<file path="config.mk">
export PLATFORM = ihp-sg13g2
export DESIGN_NAME = nibble_serial_adder
export DESIGN_NICKNAME = d
export VERILOG_FILES = /design/src/rtl/nibble_serial_adder.sv
export SDC_FILE = /design/constraint.sdc
export NUM_CORES = 1
export LEC_CHECK = 0
export ABC_AREA = 1
export ABC_CLOCK_PERIOD_IN_PS = 1800
export BUFFER_PORTS_ARGS = -buffer_cell sg13g2_buf_2
export CAP_MARGIN = 30
export CORE_MARGIN = 18
export CORE_UTILIZATION = 45
export CTS_CLUSTER_DIAMETER = 80
export DETAILED_ROUTE_END_ITERATION = 8
export GPL_TIMING_DRIVEN = 0
export PLACE_DENSITY = 0.8
export RECOVER_POWER = 100
export SYNTH_ARGS = -nofsm -noshare
export SYNTH_HDL_FRONTEND = slang
export SYNTH_HIERARCHICAL = 1
export SYNTH_SLANG_ARGS = --single-unit
</file>
<file path="constraint.sdc">
create_clock -name clk_i -period 1.8 [get_ports clk_i]
set_input_delay 0.09 -clock clk_i [delete_from_list [all_inputs] [get_ports clk_i]]
set_output_delay 0.09 -clock clk_i [all_outputs]
set_load 0.01 [all_outputs]
</file>
<file path="src/rtl/nibble_serial_adder.sv">
// nibble_serial_adder: WIDTH-bit adder that reuses one 4-bit ripple slice,
// one nibble per clock (LSB first), with valid/ready on both sides.

// fulladder_parameter: W-bit combinational adder slice with carry in/out.
module fulladder_parameter #(
    parameter int W = 4
) (
    input  logic [W-1:0] a_i,
    input  logic [W-1:0] b_i,
    input  logic         c_i,
    output logic [W-1:0] s_o,
    output logic         c_o
);
    logic [W:0] w_full;

    // Widen by one bit so the carry-out falls out of the addition.
    assign w_full = {1'b0, a_i} + {1'b0, b_i} + {{W{1'b0}}, c_i};
    assign s_o    = w_full[W-1:0];
    assign c_o    = w_full[W];
endmodule

module nibble_serial_adder #(
    parameter int WIDTH = 32
) (
    input  logic             clk_i,
    input  logic             rst_ni,
    input  logic             valid_i,
    output logic             ready_o,
    input  logic [WIDTH-1:0] a_i,
    input  logic [WIDTH-1:0] b_i,
    input  logic             carry_i,
    output logic             valid_o,
    input  logic             ready_i,
    output logic [WIDTH-1:0] sum_o,
    output logic             carry_o
);
    localparam int N  = WIDTH / 4;
    localparam int CW = (N > 1) ? $clog2(N) : 1;
    localparam logic [CW-1:0] LAST = CW'(N - 1);

    generate
        if ((WIDTH % 4) != 0 || WIDTH < 4) begin : g_bad_width
            $fatal(1, "nibble_serial_adder: WIDTH must be a multiple of 4 and >= 4");
        end
    endgenerate

    typedef enum logic [1:0] {
        S_IDLE = 2'd0,
        S_CALC = 2'd1,
        S_DONE = 2'd2
    } state_t;

    state_t                r_state;
    state_t                w_state_d;
    logic [CW-1:0]         r_cnt;
    logic [N-1:0][3:0]     r_a_q;
    logic [N-1:0][3:0]     r_b_q;
    logic                  r_c_q;
    logic [N-1:0][3:0]     r_sum_q;
    logic [N-1:0][3:0]     w_sum_next;
    logic [3:0]            w_slice_s;
    logic                  w_slice_c;
    logic [WIDTH-1:0]      r_sum_o;
    logic                  r_carry_o;

    // The single shared slice: current nibble of each operand plus the running carry.
    fulladder_parameter #(.W(4)) u_slice (
        .a_i (r_a_q[r_cnt]),
        .b_i (r_b_q[r_cnt]),
        .c_i (r_c_q),
        .s_o (w_slice_s),
        .c_o (w_slice_c)
    );

    // Partial sum with the current nibble merged in; also feeds the output on the last step.
    always_comb begin
        w_sum_next        = r_sum_q;
        w_sum_next[r_cnt] = w_slice_s;
    end

    // Next-state decode; ready/valid are pure functions of state.
    always_comb begin
        w_state_d = r_state;
        case (r_state)
            S_IDLE:  if (valid_i)        w_state_d = S_CALC;
            S_CALC:  if (r_cnt == LAST)  w_state_d = S_DONE;
            S_DONE:  if (ready_i)        w_state_d = S_IDLE;
            default:                     w_state_d = S_IDLE;
        endcase
    end

    // State register; reset wins over any pending handshake.
    always_ff @(posedge clk_i) begin
        if (!rst_ni) r_state <= S_IDLE;
        else         r_state <= w_state_d;
    end

    // Operand capture, per-nibble accumulation and result publication.
    always_ff @(posedge clk_i) begin
        if (!rst_ni) begin
            r_cnt     <= '0;
            r_a_q     <= '0;
            r_b_q     <= '0;
            r_c_q     <= 1'b0;
            r_sum_q   <= '0;
            r_sum_o   <= '0;
            r_carry_o <= 1'b0;
        end else begin
            case (r_state)
                S_IDLE: begin
                    if (valid_i) begin
                        r_a_q   <= a_i;
                        r_b_q   <= b_i;
                        r_c_q   <= carry_i;
                        r_cnt   <= '0;
                        r_sum_q <= '0;
                    end
                end
                S_CALC: begin
                    r_sum_q <= w_sum_next;
                    r_c_q   <= w_slice_c;
                    if (r_cnt == LAST) begin
                        // Output regs only move here, so the previous result
                        // stays visible until this one is complete.
                        r_sum_o   <= w_sum_next;
                        r_carry_o <= w_slice_c;
                    end else begin
                        r_cnt <= r_cnt + CW'(1);
                    end
                end
                default: ;
            endcase
        end
    end

    assign ready_o = (r_state == S_IDLE) && rst_ni;
    assign valid_o = (r_state == S_DONE);
    assign sum_o   = r_sum_o;
    assign carry_o = r_carry_o;
endmodule

</file>
Word-level counts from Yosys, hierarchy flattened
Cells that the tools add are included.
W data, S select, Z words.
{"block": "word_totals", "wordCells": 68, "latchBits": 0, "in_bits": 69, "ramBits": 0, "rom_bits": 0, "out_inout_bits": 35, "mem_count": 0, "reg_bits": 135}
{"block": "op_classes", "eq_ne": 7, "reduce_logical": 9, "mux": 18, "addsub": 3, "bitwise_logic": 0, "n_mul": 0, "n_shift": 0, "magnitude_cmp": 2, "div": 0}
{"op": "$pmux W32 S2", "n": 1}
{"op": "$bwmux W32", "n": 1}
{"op": "$mux W32", "n": 1}
{"op": "$bmux W4 S3", "n": 2}
{"op": "$demux W4 S3", "n": 1}
{"op": "$mux W4", "n": 3}
{"op": "$mux W2", "n": 3}
{"op": "$mux W3", "n": 2}
{"op": "$ne A2 B2 Y1 const B", "n": 3}
{"op": "$pmux W2 S3", "n": 1}
{"op": "$pmux W3 S2", "n": 1}
{"op": "$reduce_and A2 Y1", "n": 3}
{"op": "$reduce_and A3 Y1", "n": 2}
{"op": "$add A4 B4 Y5", "n": 1}
{"op": "$add A5 B1 Y5", "n": 1}
{"op": "$lt A3 B4 Y1 const B", "n": 1}
{"op": "$add A3 B1 Y3 const B", "n": 1}
{"op": "$eq A3 B3 Y1 const B", "n": 1}
{"op": "$ge A3 B1 Y1 const B", "n": 1}
{"op": "$eq A2 B1 Y1 const B", "n": 1}
{"op": "$eq A2 B2 Y1 const B", "n": 1}
{"op": "$logic_and A1 B1 Y1", "n": 2}
{"op": "$logic_not A2 Y1", "n": 1}
{"op": "$ne A2 B1 Y1 const B", "n": 1}
{"op": "3 further kinds", "n": 3}

Logic depth before layout (Yosys ltp)
Gate-level depths: netlist of the first run.
{"block": "depth", "depth_word": 6, "depth_mapped": 20, "ltp_nobuf": 18}

Modules after synthesis
The synthesis of the first run kept the hierarchy.
{"module": "nibble_serial_adder", "cells_each": 773, "n_inst": 1, "area_per_inst_um2": 11679.3}
{"module": "fulladder_parameter", "cells_each": 24, "n_inst": 1, "area_per_inst_um2": 239.5}

Worst setup path before layout of the first run
No wires, ideal clock.
{"block": "synth_timing", "kind": "reg2reg", "startpoint": "reg r_cnt[0]", "endpoint": "reg r_sum_o[3], in the netlist sum_o[3]", "required_time_ns": 1.681, "path_stages_with_launch": 20, "path_buffers": 2, "setup_ns": 0.119, "slack_ns": 0.092, "t_arrival_ns": 1.588, "path_cell_list": "dfrbpq_1 buf_8 inv_1 nor2_1 buf_2 nand2_1 o21ai_1 nor2_1 nand2_1 nor2_2 o21ai_1 nand2_1 nand2_2 nand2_2 nand3_1 nand2_1 inv_1 nand3_1 a21oi_1 nor2_1"}
{"block": "synth_between", "elab_chain_len": 5, "word_cells_on_any_way": 14, "classes_between": "add/sub (2); order compare (2); eq/ne (1); mux (7); reduce/logical (2)"}
{"element": "start: declaration", "line_no": "55", "source": "logic [CW-1:0] r_cnt;"}
{"element": "start signal: assignment", "line_no": "128", "source": "r_cnt <= r_cnt + CW'(1);"}
{"element": "$bmux W4 S3, on equally long branches", "line_no": "68, 69"}
{"element": "$mux W4, on equally long branches", "line_no": "68, 69"}
{"element": "$add A4 B4 Y5 (*)", "line_no": "17", "source": "assign w_full = {1'b0, a_i} + {1'b0, b_i} + {{W{1'b0}}, c_i};"}
{"element": "$add A5 B1 Y5 (*)", "line_no": "17"}
{"element": "net w_slice_s[3]", "line_no": "61", "source": "logic [3:0] w_slice_s;"}
{"element": "$bwmux W32 (*)", "line_no": "78", "source": "w_sum_next[r_cnt] = w_slice_s;"}
{"element": "end signal: assignment", "line_no": "125", "source": "r_sum_o <= w_sum_next;"}
{"element": "end: declaration", "line_no": "63", "source": "logic [WIDTH-1:0] r_sum_o;"}
The timed path passes the listed nets; every way through them passes the cells marked *. The select of a mux whose other input is x is not followed.
A chain may end at the register's enable or synchronous reset.

Worst setup path in the final report of the first run
{"block": "layout_timing", "startpoint": "reg r_cnt[0]", "endpoint": "reg r_sum_q[26] in the netlist's numbering"}
{"block": "layout_between", "elab_chain_len": 6, "word_cells_on_any_way": 13, "classes_between": "add/sub (2); order compare (2); mux (8); reduce/logical (1)"}
{"element": "$bmux W4 S3, on equally long branches", "line_no": "68, 69"}
{"element": "$mux W4, on equally long branches", "line_no": "68, 69"}
{"element": "$add A4 B4 Y5 (*)", "line_no": "17"}
{"element": "$add A5 B1 Y5 (*)", "line_no": "17"}
{"element": "net w_slice_s[2]", "line_no": "61"}
{"element": "$bwmux W32 (*)", "line_no": "78"}
{"element": "$pmux W32 S2 (*)", "line_no": "109", "source": "case (r_state)"}
{"element": "end signal: assignment", "line_no": "120", "source": "r_sum_q <= w_sum_next;"}
{"element": "end: declaration", "line_no": "59", "source": "logic [N-1:0][3:0] r_sum_q;"}
Marks and branches as above.

==> metrics.yaml, run 1 <==
status:
  status: "finished, violations left"
  violations: "fanout limit, setup timing"
global_route:
  grt_overflow: 0
  grtUsageTotal_pct: 11.3
  antenna_found_initial: 0
  grt_max_degree: 17
  grt_pass1_wl_mm: 50.5
  grt_pass1_vias: 7231
clocking:
  clk_pin_slew_ns: 0.02
  clock_latency_ns: 0.37
  cts_tree: "done"
  cts_buffers: 49
  h-tree-depth: 5
  cts.path.max_buffers: 3
  numClockSinks: 131
  root_buffer: "buf_8"
floorplanning:
  die_h_um: 199
  rows: 42
  initial_core_util_pct: 46.3
  dieArea_um2: 39500
  coreArea_um2: 25800
  die_x_um: 199
  ioPinCount: 104
  tap-cell-count: 0
placement:
  placed_area_um2: 14200
  dpl.hpwl_mm: 22.3
  numPlacedInstances: 1082
  io_buffers: 102
  gp_congestion: 0.548
worst_hold_path:
  whs_path_depth: 4
  hold_path_end: "r_a_q[29]"
  holdCritPathClass: "in2reg"
  hp-start: "rst_ni"
detailed_routing:
  drc: 0
  vias_per_cell: 5.75
  routed_wl_mm: 33.0
  ant_nets: 0
  route.detailed.wl_per_inst_um: 26.3
  drt_first_pass_iters: 5
  drt-initial-drc-count: 661
  vias: 7218
finish:
  nNetsFinal: 1323
  antenna_cells: 0
  final_cells: 1255
  final_design_area_no_fill_um2: 17700
  final_core_util_pct: 68.5
  drive_gt1_share_pct: 16.9
  layout_commonest_cell: "buf_1"
  area_delta_synth_final_pct: 48.1
  n_fill_cell: 1173
  layout_common_cells: "173 x buf_1, 131 x tiehi, 129 x o21ai_1"
setup_path:
  endpoint_kind: "flop"
  ff2ff_setup_slack_ns: -0.14
  worstPathBufferInverterCount: 4
  cp-start-kind: "flop"
  path_common_cell: "nand2_2"
  crit_family: "simple AND/OR/NAND/NOR gates"
  r2r_cells: 17
  worstSetupPathType: "reg2reg"
  crit_chain: "buf_16 > nor2_2 > nand2_2 > buf_8 > buf_16 > o21ai_1 > nor2_1 > nand2_2 > nor2_2 > o21ai_1 > nand2_1 > nand2_2 > xor2_1 > inv_2 > nand3_1 > nand3_1 > a21oi_1"
  crit_start: "r_cnt[0]"
  critPathArrivalTime_ns: 2.17
  required_ns: 2.03
  timing.rr.end: "r_sum_q[26]"
  cp_slowest_cell: "dfrbpq_2"
  slowest_delay_ns: 0.20
  crit-reg2reg-launch: "r_cnt[0]"
  cp_max_fo: 8
sta:
  rsz0062_at_grt: "yes"
  tightest_slew_ns: 0.248
  slew_viol_final: 0
  hold_ws_ns: 0.0420
  finalSetupViolations: 34
  skew_ns: 0.0111
  setup_ws_ns: -0.137
  fmax_mhz: 516
  drv_fanout: 1
  period_share_pct: 108
  relSlewSlack_pct: 90.1
  hold_viol: 0
  fin_crit_ns: 1.94
logic_synthesis:
  avgSynthCellArea_um2: 15.0
  yosys_warnings: 4
  yosys_register_bits: 131
  synth.cell_area_um2: 11900
  syn_inst: 797
  synth_seq_area_share_pct: 53.8
  synth_cell_type_count: 24
run:
  drv_cap: 0
power:
  power.density_nw_per_um2: 490
  leakagePower_nw: 654
  vdd_drop_max_v: 0.00755
-- kinds of logic (layout without fill, tap and decap cells) --
kind of cell / count (synthesis) / after routing / share of synthesized area, %
buffers and inverters: 147 / 475 / 8.46
flip-flops: 131 / 131 / 53.8
AND/OR/NAND/NOR: 253 / 253 / 17.2
XOR/XNOR: 6 / 6 / 0.731
other: 1 / 131 / 0.0609
AO/OA/AOI/OAI: 259 / 259 / 19.7
-- synthesized netlist by cell type --
| master | n | area [um2] |
|---|---|---|
| dfrbpq_1 | 131 | 6420 |
| a21oi_1 | 129 | 1170 |
| o21ai_1 | 129 | 1170 |
| nand2_1 | 102 | 740 |
| inv_1 | 86 | 468 |
| nand3_1 | 59 | 535 |
| nor2_1 | 54 | 392 |
| buf_1 | 44 | 319 |
| nand2b_1 | 21 | 191 |
| buf_2 | 7 | 63.5 |
| nand2_2 | 6 | 65.3 |
| xor2_1 | 5 | 72.6 |
| buf_4 | 4 | 58.1 |
| nor3_1 | 4 | 36.3 |
| buf_8 | 3 | 70.8 |
| inv_4 | 2 | 21.8 |
| nor2_2 | 2 | 21.8 |
| nor2b_1 | 2 | 18.1 |
| nor3_2 | 2 | 32.7 |
| a21o_1 | 1 | 12.7 |
| inv_2 | 1 | 7.26 |
| nand3b_1 | 1 | 12.7 |
| tiehi | 1 | 7.26 |
| xnor2_1 | 1 | 14.5 |
-- metrics by stage --
| stage | TNS [ns] | setup WS, ns | power, mW |
|---|---|---|---|
| 2_1_floorplan | 0 | 0.0921 | 4.50 |
| 3_3_place_gp | -14.38 | -0.362 | 4.68 |
| 3_5_place_dp | -42.77 | -0.834 | 4.73 |
| 4_1_cts | -0.147 | -0.0366 | 8.61 |
| 5_1_grt | -6.77 | -0.249 | 8.90 |
| 6_report | -2.21 | -0.137 | 8.65 |
-- how the worst max path moves through the flow --
stage / end / slack, ns / cells past startpoint
floorplan: sum_o[3] / 0.09 / 19
global placement: sum_o[2] / -0.36 / 13
detailed placement: sum_o[11] / -0.83 / 21
CTS: r_sum_q[2] / -0.04 / 18
global route: r_sum_q[26] / -0.25 / 17
finish: r_sum_q[26] / -0.14 / 17
-- power breakdown --
part	internal [mW]	switching (mW)
clock	2.63	1.10
combinational	0.306	0.467
sequential	4.11	0.0418
-- worst min-delay path: cells and delay by family --
| family | cells | cell delay (ns) |
|---|---|---|
| compound gates | 2 | 0.08 |
| buf+inv | 2 | 0.21 |
-- layer usage --
layer   wire length (um)  vias up  track usage [%]  part of all wire [%]
Metal1                 -     3526                -                     -
Metal2             16100     3225             28.5                    49
Metal3             13700      456             16.8                    42
Metal4              3140       11             1.36                   9.5
Metal5                58        -                0                  0.18
-- area by class of cell --
type / count / area, um2 / area share, %
clock inverter: 3 / 16.3 / 0.0925
clock buffer: 49 / 1500 / 8.52
multi-input combinational: 518 / 4690 / 26.6
tie: 131 / 951 / 5.39
buffer: 54 / 494 / 2.80
inverter: 89 / 519 / 2.94
sequential: 131 / 6420 / 36.4
timing repair buffer: 280 / 3050 / 17.3
-- registers in the layout (all words and copies together), names as in the netlist --
register  flops
r_b_q        32
r_c_q         1
sum_o        32
carry_o       1
r_state       2
r_cnt         3
r_sum_q      28
r_a_q        32
-- timing repair --
action                     in CTS  in global routing
hold endpoints to repair       66                  0
hold buffers                   66                  0
gates resized for setup        73                 33
setup endpoints to repair      62                 60
pin swaps                      42                 65
setup buffers                  58                 12
Power figures use the tool's default switching activity.
==> inputs of run 2 (changes only) <==
ABC_CLOCK_PERIOD_IN_PS = 1650   (was 1800)
clock period = 1.65 ns   (was 1.8 ns; I/O delays follow)
==> metrics.yaml, run 2 (synthesis results as in run 1) <==
status:
  status: "finished, violations left"
  violations: "fanout limit, setup timing"
power:
  p_sw_mw: 1.84
  finalPower_mw: 9.62
  vdd_drop_max_v: 0.0214
  power.density_nw_per_um2: 536
  clkPwrFrac_pct: 42.6
  p_int_mw: 7.78
  netSwitchingFraction_pct: 19.1
  seqPwrFrac_pct: 47.1
  leakagePower_nw: 647
  pwr-share-comb_pct: 10.4
setup_path:
  slowest_delay_ns: 0.20
  required_ns: 1.89
  cp-start-kind: "flop"
  critPathArrivalTime_ns: 2.27
  cp_max_fo: 7
  endpoint_kind: "flop"
  path_common_cell: "nand2_2"
  crit_chain: "buf_16 > nor2_2 > buf_1 > nand2_2 > buf_8 > buf_2 > o21ai_1 > nor2_1 > nand2_2 > xor2_1 > inv_1 > nand2_2 > nand2_2 > inv_4 > nand3_1 > nand3_1 > a21oi_1"
  worstSetupPathType: "reg2reg"
  cp_slowest_cell: "dfrbpq_2"
sta:
  finalSetupViolations: 61
  relSlewSlack_pct: 88.6
  drv_fanout: 1
  hold_viol: 0
  slew_viol_final: 0
  rsz0062_at_grt: "yes"
  fmax_mhz: 493
  fin_setup_tns_ns: -15.96
  tightest_slew_ns: 0.285
  fin_crit_ns: 2.03
  setup_ws_ns: -0.377
  period_share_pct: 123
  skew_ns: 0.0189
global_route:
  grt_pass1_wl_mm: 52.1
  grt_overflow: 0
  antenna_found_initial: 0
  grt_pass1_vias: 7249
  grt_max_degree: 17
  grtUsageTotal_pct: 11.8
finish:
  n_fill_cell: 1132
  regArea_um2: 6420
  layout_common_cells: "179 x buf_1, 131 x tiehi, 129 x o21ai_1, 129 x dfrbpq_1, 100 x a21oi_1"
  antenna_cells: 0
  final_cells: 1276
  final_design_area_no_fill_um2: 18000
  multi_input_area_um2: 4790
  nNetsFinal: 1344
  layout_commonest_cell: "buf_1"
  drive_gt1_share_pct: 19.4
  area_delta_synth_final_pct: 50.7
placement:
  placed_area_um2: 14200
  dpl.hpwl_mm: 22.3
  gp_congestion: 0.521
  pre_cts_ws_ns: -0.839
  numPlacedInstances: 1082
  io_buffers: 102
floorplanning:
  tap-cell-count: 0
  initial_core_util_pct: 46.3
  die_h_um: 199
  ioPinCount: 104
  coreArea_um2: 25800
  die_x_um: 199
  dieArea_um2: 39500
  rows: 42
detailed_routing:
  dr_wl_metal3_mm: 14.2
  drt_first_pass_iters: 5
  vias: 7539
  metal2Wirelength_mm: 17.5
  drt-initial-drc-count: 663
  drc: 0
  route.detailed.wl_per_inst_um: 27.8
  routed_wl_mm: 35.4
  vias_per_cell: 5.91
  ant_nets: 0
  metal4WireLength_mm: 3.58
worst_hold_path:
  holdCritPathClass: "in2reg"
clocking:
  cts.path.max_buffers: 3
  cts_tree: "done"
  clock_latency_ns: 0.38
  h-tree-depth: 5
  numClockSinks: 131
  cts_buffers: 49
  root_buffer: "buf_8"
  clk_pin_slew_ns: 0.03
run:
  drv_cap: 0
-- run 2: layout make-up --
class / count / share of cell area, %
plain buffers: 53 / 2.78
clock buffers: 49 / 8.37
clock inverters: 3 / 0.0909
inverters: 89 / 2.86
multi-input cells: 518 / 26.7
flip-flops and latches: 131 / 35.7
tie cells: 131 / 5.29
repair buffers: 302 / 18.2
-- run 2: timing repair --
action | CTS | global route
gates resized for setup | 87 | 54
gates cloned | 0 | 0
setup buffers | 71 | 28
setup endpoints to repair | 62 | 62
pin swaps | 94 | 52
hold buffers | 65 | 0
hold endpoints to repair | 65 | 0
-- run 2: power groups by stage --
stage / sequential (mW) / combinational [mW] / clock [mW]
after floorplan: 4.54 / 0.376 / 0
after global placement: 4.55 / 0.561 / 0
after global routing: 4.53 / 1.07 / 4.29
after detailed placement: 4.55 / 0.609 / 0
after CTS: 4.52 / 0.836 / 4.09
final: 4.53 / 0.996 / 4.10
-- run 2: final timing paths --
path / depth (start not counted) / to / from / slack [ns]
setup / recovery: 17 / r_sum_q[19] / r_cnt[0] / -0.38
hold / removal: 4 / r_a_q[30] / rst_ni / 0.05
setup reg to reg: 17 / r_sum_q[19] / r_cnt[0] / -0.38
hold reg to reg: 2 / r_a_q[22] / r_a_q[22] / 0.29
-- run 2: per-stage QoR --
step	hold slack (ns)	util, %
2_1_floorplan	0.182	-
3_3_place_gp	0.247	53.6
3_5_place_dp	0.251	55.0
4_1_cts	0.0143	68.5
5_1_grt	0.0223	69.8
6_report	0.0464	69.8
-- run 2: critical path: cells and delay by family (launching register included) --
family | cells | cell delay, ns
and+or+nand+nor | 8 | 0.70
buffers and inverters | 6 | 0.54
AOI/OAI and AO/OA | 2 | 0.25
DFF | 1 | 0.20
xor gates and xnor gates | 1 | 0.19
-- run 2: routing by layer --
layer   part of all wire, %  GRT usage (%)  up-vias
Metal1                    -              -     3563
Metal2                   50           30.7     3415
Metal3                   40           16.7      539
Metal4                   10           1.38       22
Metal5                 0.35              0        -
==> inputs of run 3 (changes only) <==
CORE_MARGIN = 30   (was 18)
==> metrics.yaml, run 3 (synthesis results as in run 1) <==
status:
  status: "finished, violations left"
  violations: "fanout limit, setup timing"
clocking:
  numClockSinks: 131
  cts_tree: "done"
  root_buffer: "buf_8"
  clock_latency_ns: 0.38
  cts.path.max_buffers: 3
  h-tree-depth: 5
  clk_pin_slew_ns: 0.02
  cts_buffers: 49
setup_path:
  ff2ff_setup_slack_ns: -0.48
  required_ns: 1.89
  timing.rr.end: "r_sum_q[2]"
  crit-reg2reg-launch: "r_cnt[0]"
  cp-start-kind: "flop"
  r2r_cells: 19
  critPathArrivalTime_ns: 2.37
  worstSetupPathType: "reg2reg"
  endpoint_kind: "flop"
  cp_max_fo: 8
detailed_routing:
  ant_nets: 0
  vias: 7433
  routed_wl_mm: 36.5
  route.detailed.wl_per_inst_um: 28.8
  drc: 0
  drt_first_pass_iters: 5
  vias_per_cell: 5.86
  drt-initial-drc-count: 547
power:
  finalPower_mw: 9.54
  pwr-share-comb_pct: 9.8
  vdd_drop_max_v: 0.0129
  netSwitchingFraction_pct: 18.9
  p_sw_mw: 1.81
  leakagePower_nw: 656
  seqPwrFrac_pct: 47.5
  power.density_nw_per_um2: 535
  p_int_mw: 7.73
  clkPwrFrac_pct: 42.7
finish:
  antenna_cells: 0
  final_core_util_pct: 69.2
  drive_gt1_share_pct: 18.5
  final_design_area_no_fill_um2: 17800
  area_delta_synth_final_pct: 49.5
  nNetsFinal: 1336
  layout_common_cells: "180 x buf_1, 131 x tiehi, 129 x o21ai_1, 129 x dfrbpq_1, 104 x a21oi_1"
  final_cells: 1268
  layout_commonest_cell: "buf_1"
run:
  drv_cap: 0
sta:
  hold_viol: 0
  hold_ws_ns: 0.0272
  relSlewSlack_pct: 88.3
  finalSetupViolations: 61
  fin_setup_tns_ns: -16.62
  fin_crit_ns: 2.13
  period_share_pct: 129
  slew_viol_final: 0
  drv_fanout: 1
  rsz0062_at_grt: "yes"
  fmax_mhz: 470
  tightest_slew_ns: 0.292
  setup_ws_ns: -0.478
  skew_ns: 0.0189
worst_hold_path:
  holdCritPathClass: "in2reg"
  hold_path_end: "r_a_q[30]"
  hp-start: "rst_ni"
  whs_path_depth: 4
floorplanning:
  die_x_um: 223
  ioPinCount: 104
  rows: 42
  initial_core_util_pct: 46.3
  die_h_um: 223
  tap-cell-count: 0
  coreArea_um2: 25800
  dieArea_um2: 49600
global_route:
  grt_max_degree: 17
  grt_pass1_wl_mm: 52.3
  grtUsageTotal_pct: 9.46
  grt_overflow: 0
  grt_pass1_vias: 7253
  antenna_found_initial: 0
placement:
  numPlacedInstances: 1082
  io_buffers: 102
  placed_area_um2: 14200
  pre_cts_ws_ns: -0.879
  dpl.hpwl_mm: 23.5
  gp_congestion: 0.531
==> run 3: metal layers <==
layer	vias to the layer above	wire length, um	global-route usage, %
Metal1	3535	-	-
Metal4	15	3780	1.70
Metal3	487	14500	13.7
Metal5	-	124	0
Metal2	3396	18100	23.7
==> run 3: worst max-delay path by stage <==
| stage | slack [ns] | start | endpoint |
|---|---|---|---|
| after floorplan | 0.02 | r_cnt[0] | sum_o[7] |
| after global placement | -0.49 | r_cnt[2] | r_sum_q[2] |
| after detailed placement | -0.88 | r_cnt[0] | sum_o[11] |
| after CTS | -0.25 | r_cnt[1] | sum_o[11] |
| after global routing | -0.54 | r_cnt[1] | r_sum_q[2] |
| final | -0.48 | r_cnt[0] | r_sum_q[2] |
==> run 3: critical path: stages (launching register included) <==
cell and delay, ns:
dfrbpq_2 0.21, buf_16 0.09, nand2_2 0.09, nor2_2 0.09
buf_2 0.10, buf_8 0.10, nand2_1 0.07, o21ai_1 0.07
nor2_1 0.08, nand2_2 0.06, xor2_1 0.16, nand2_2 0.09
nand2_2 0.05, buf_1 0.08, xor2_1 0.17, inv_2 0.15
buf_1 0.10, nand3_1 0.07, nand3_1 0.08, a21oi_1 0.08
==> run 3: power by group through the flow <==
stage          clock, mW  sequential (mW)  combinational, mW
6_report            4.08             4.53              0.936
5_1_grt             4.24             4.53               1.00
4_1_cts             4.06             4.52              0.831
3_5_place_dp           0             4.55              0.609
3_3_place_gp           0             4.55              0.559
2_1_floorplan          0             4.54              0.376
==> run 3: what timing repair did <==
item | in CTS | in global routing
setup buffers | 44 | 40
hold buffers | 65 | 0
gates resized for setup | 74 | 51
pin swaps | 92 | 55
endpoints found under the setup margin | 62 | 62
endpoints found under the hold margin | 65 | 0
==> run 3: area by class of cell <==
| cell class | instances | area, um2 |
|---|---|---|
| plain buffers | 54 | 494 |
| clock buffers | 49 | 1500 |
| clock inverters | 3 | 16.3 |
| fillers | 1125 | 7930 |
| inverters | 89 | 526 |
| multi-input cells | 518 | 4760 |
| flip-flops and latches | 131 | 6420 |
| tie cells | 131 | 951 |
| repair buffers | 293 | 3150 |
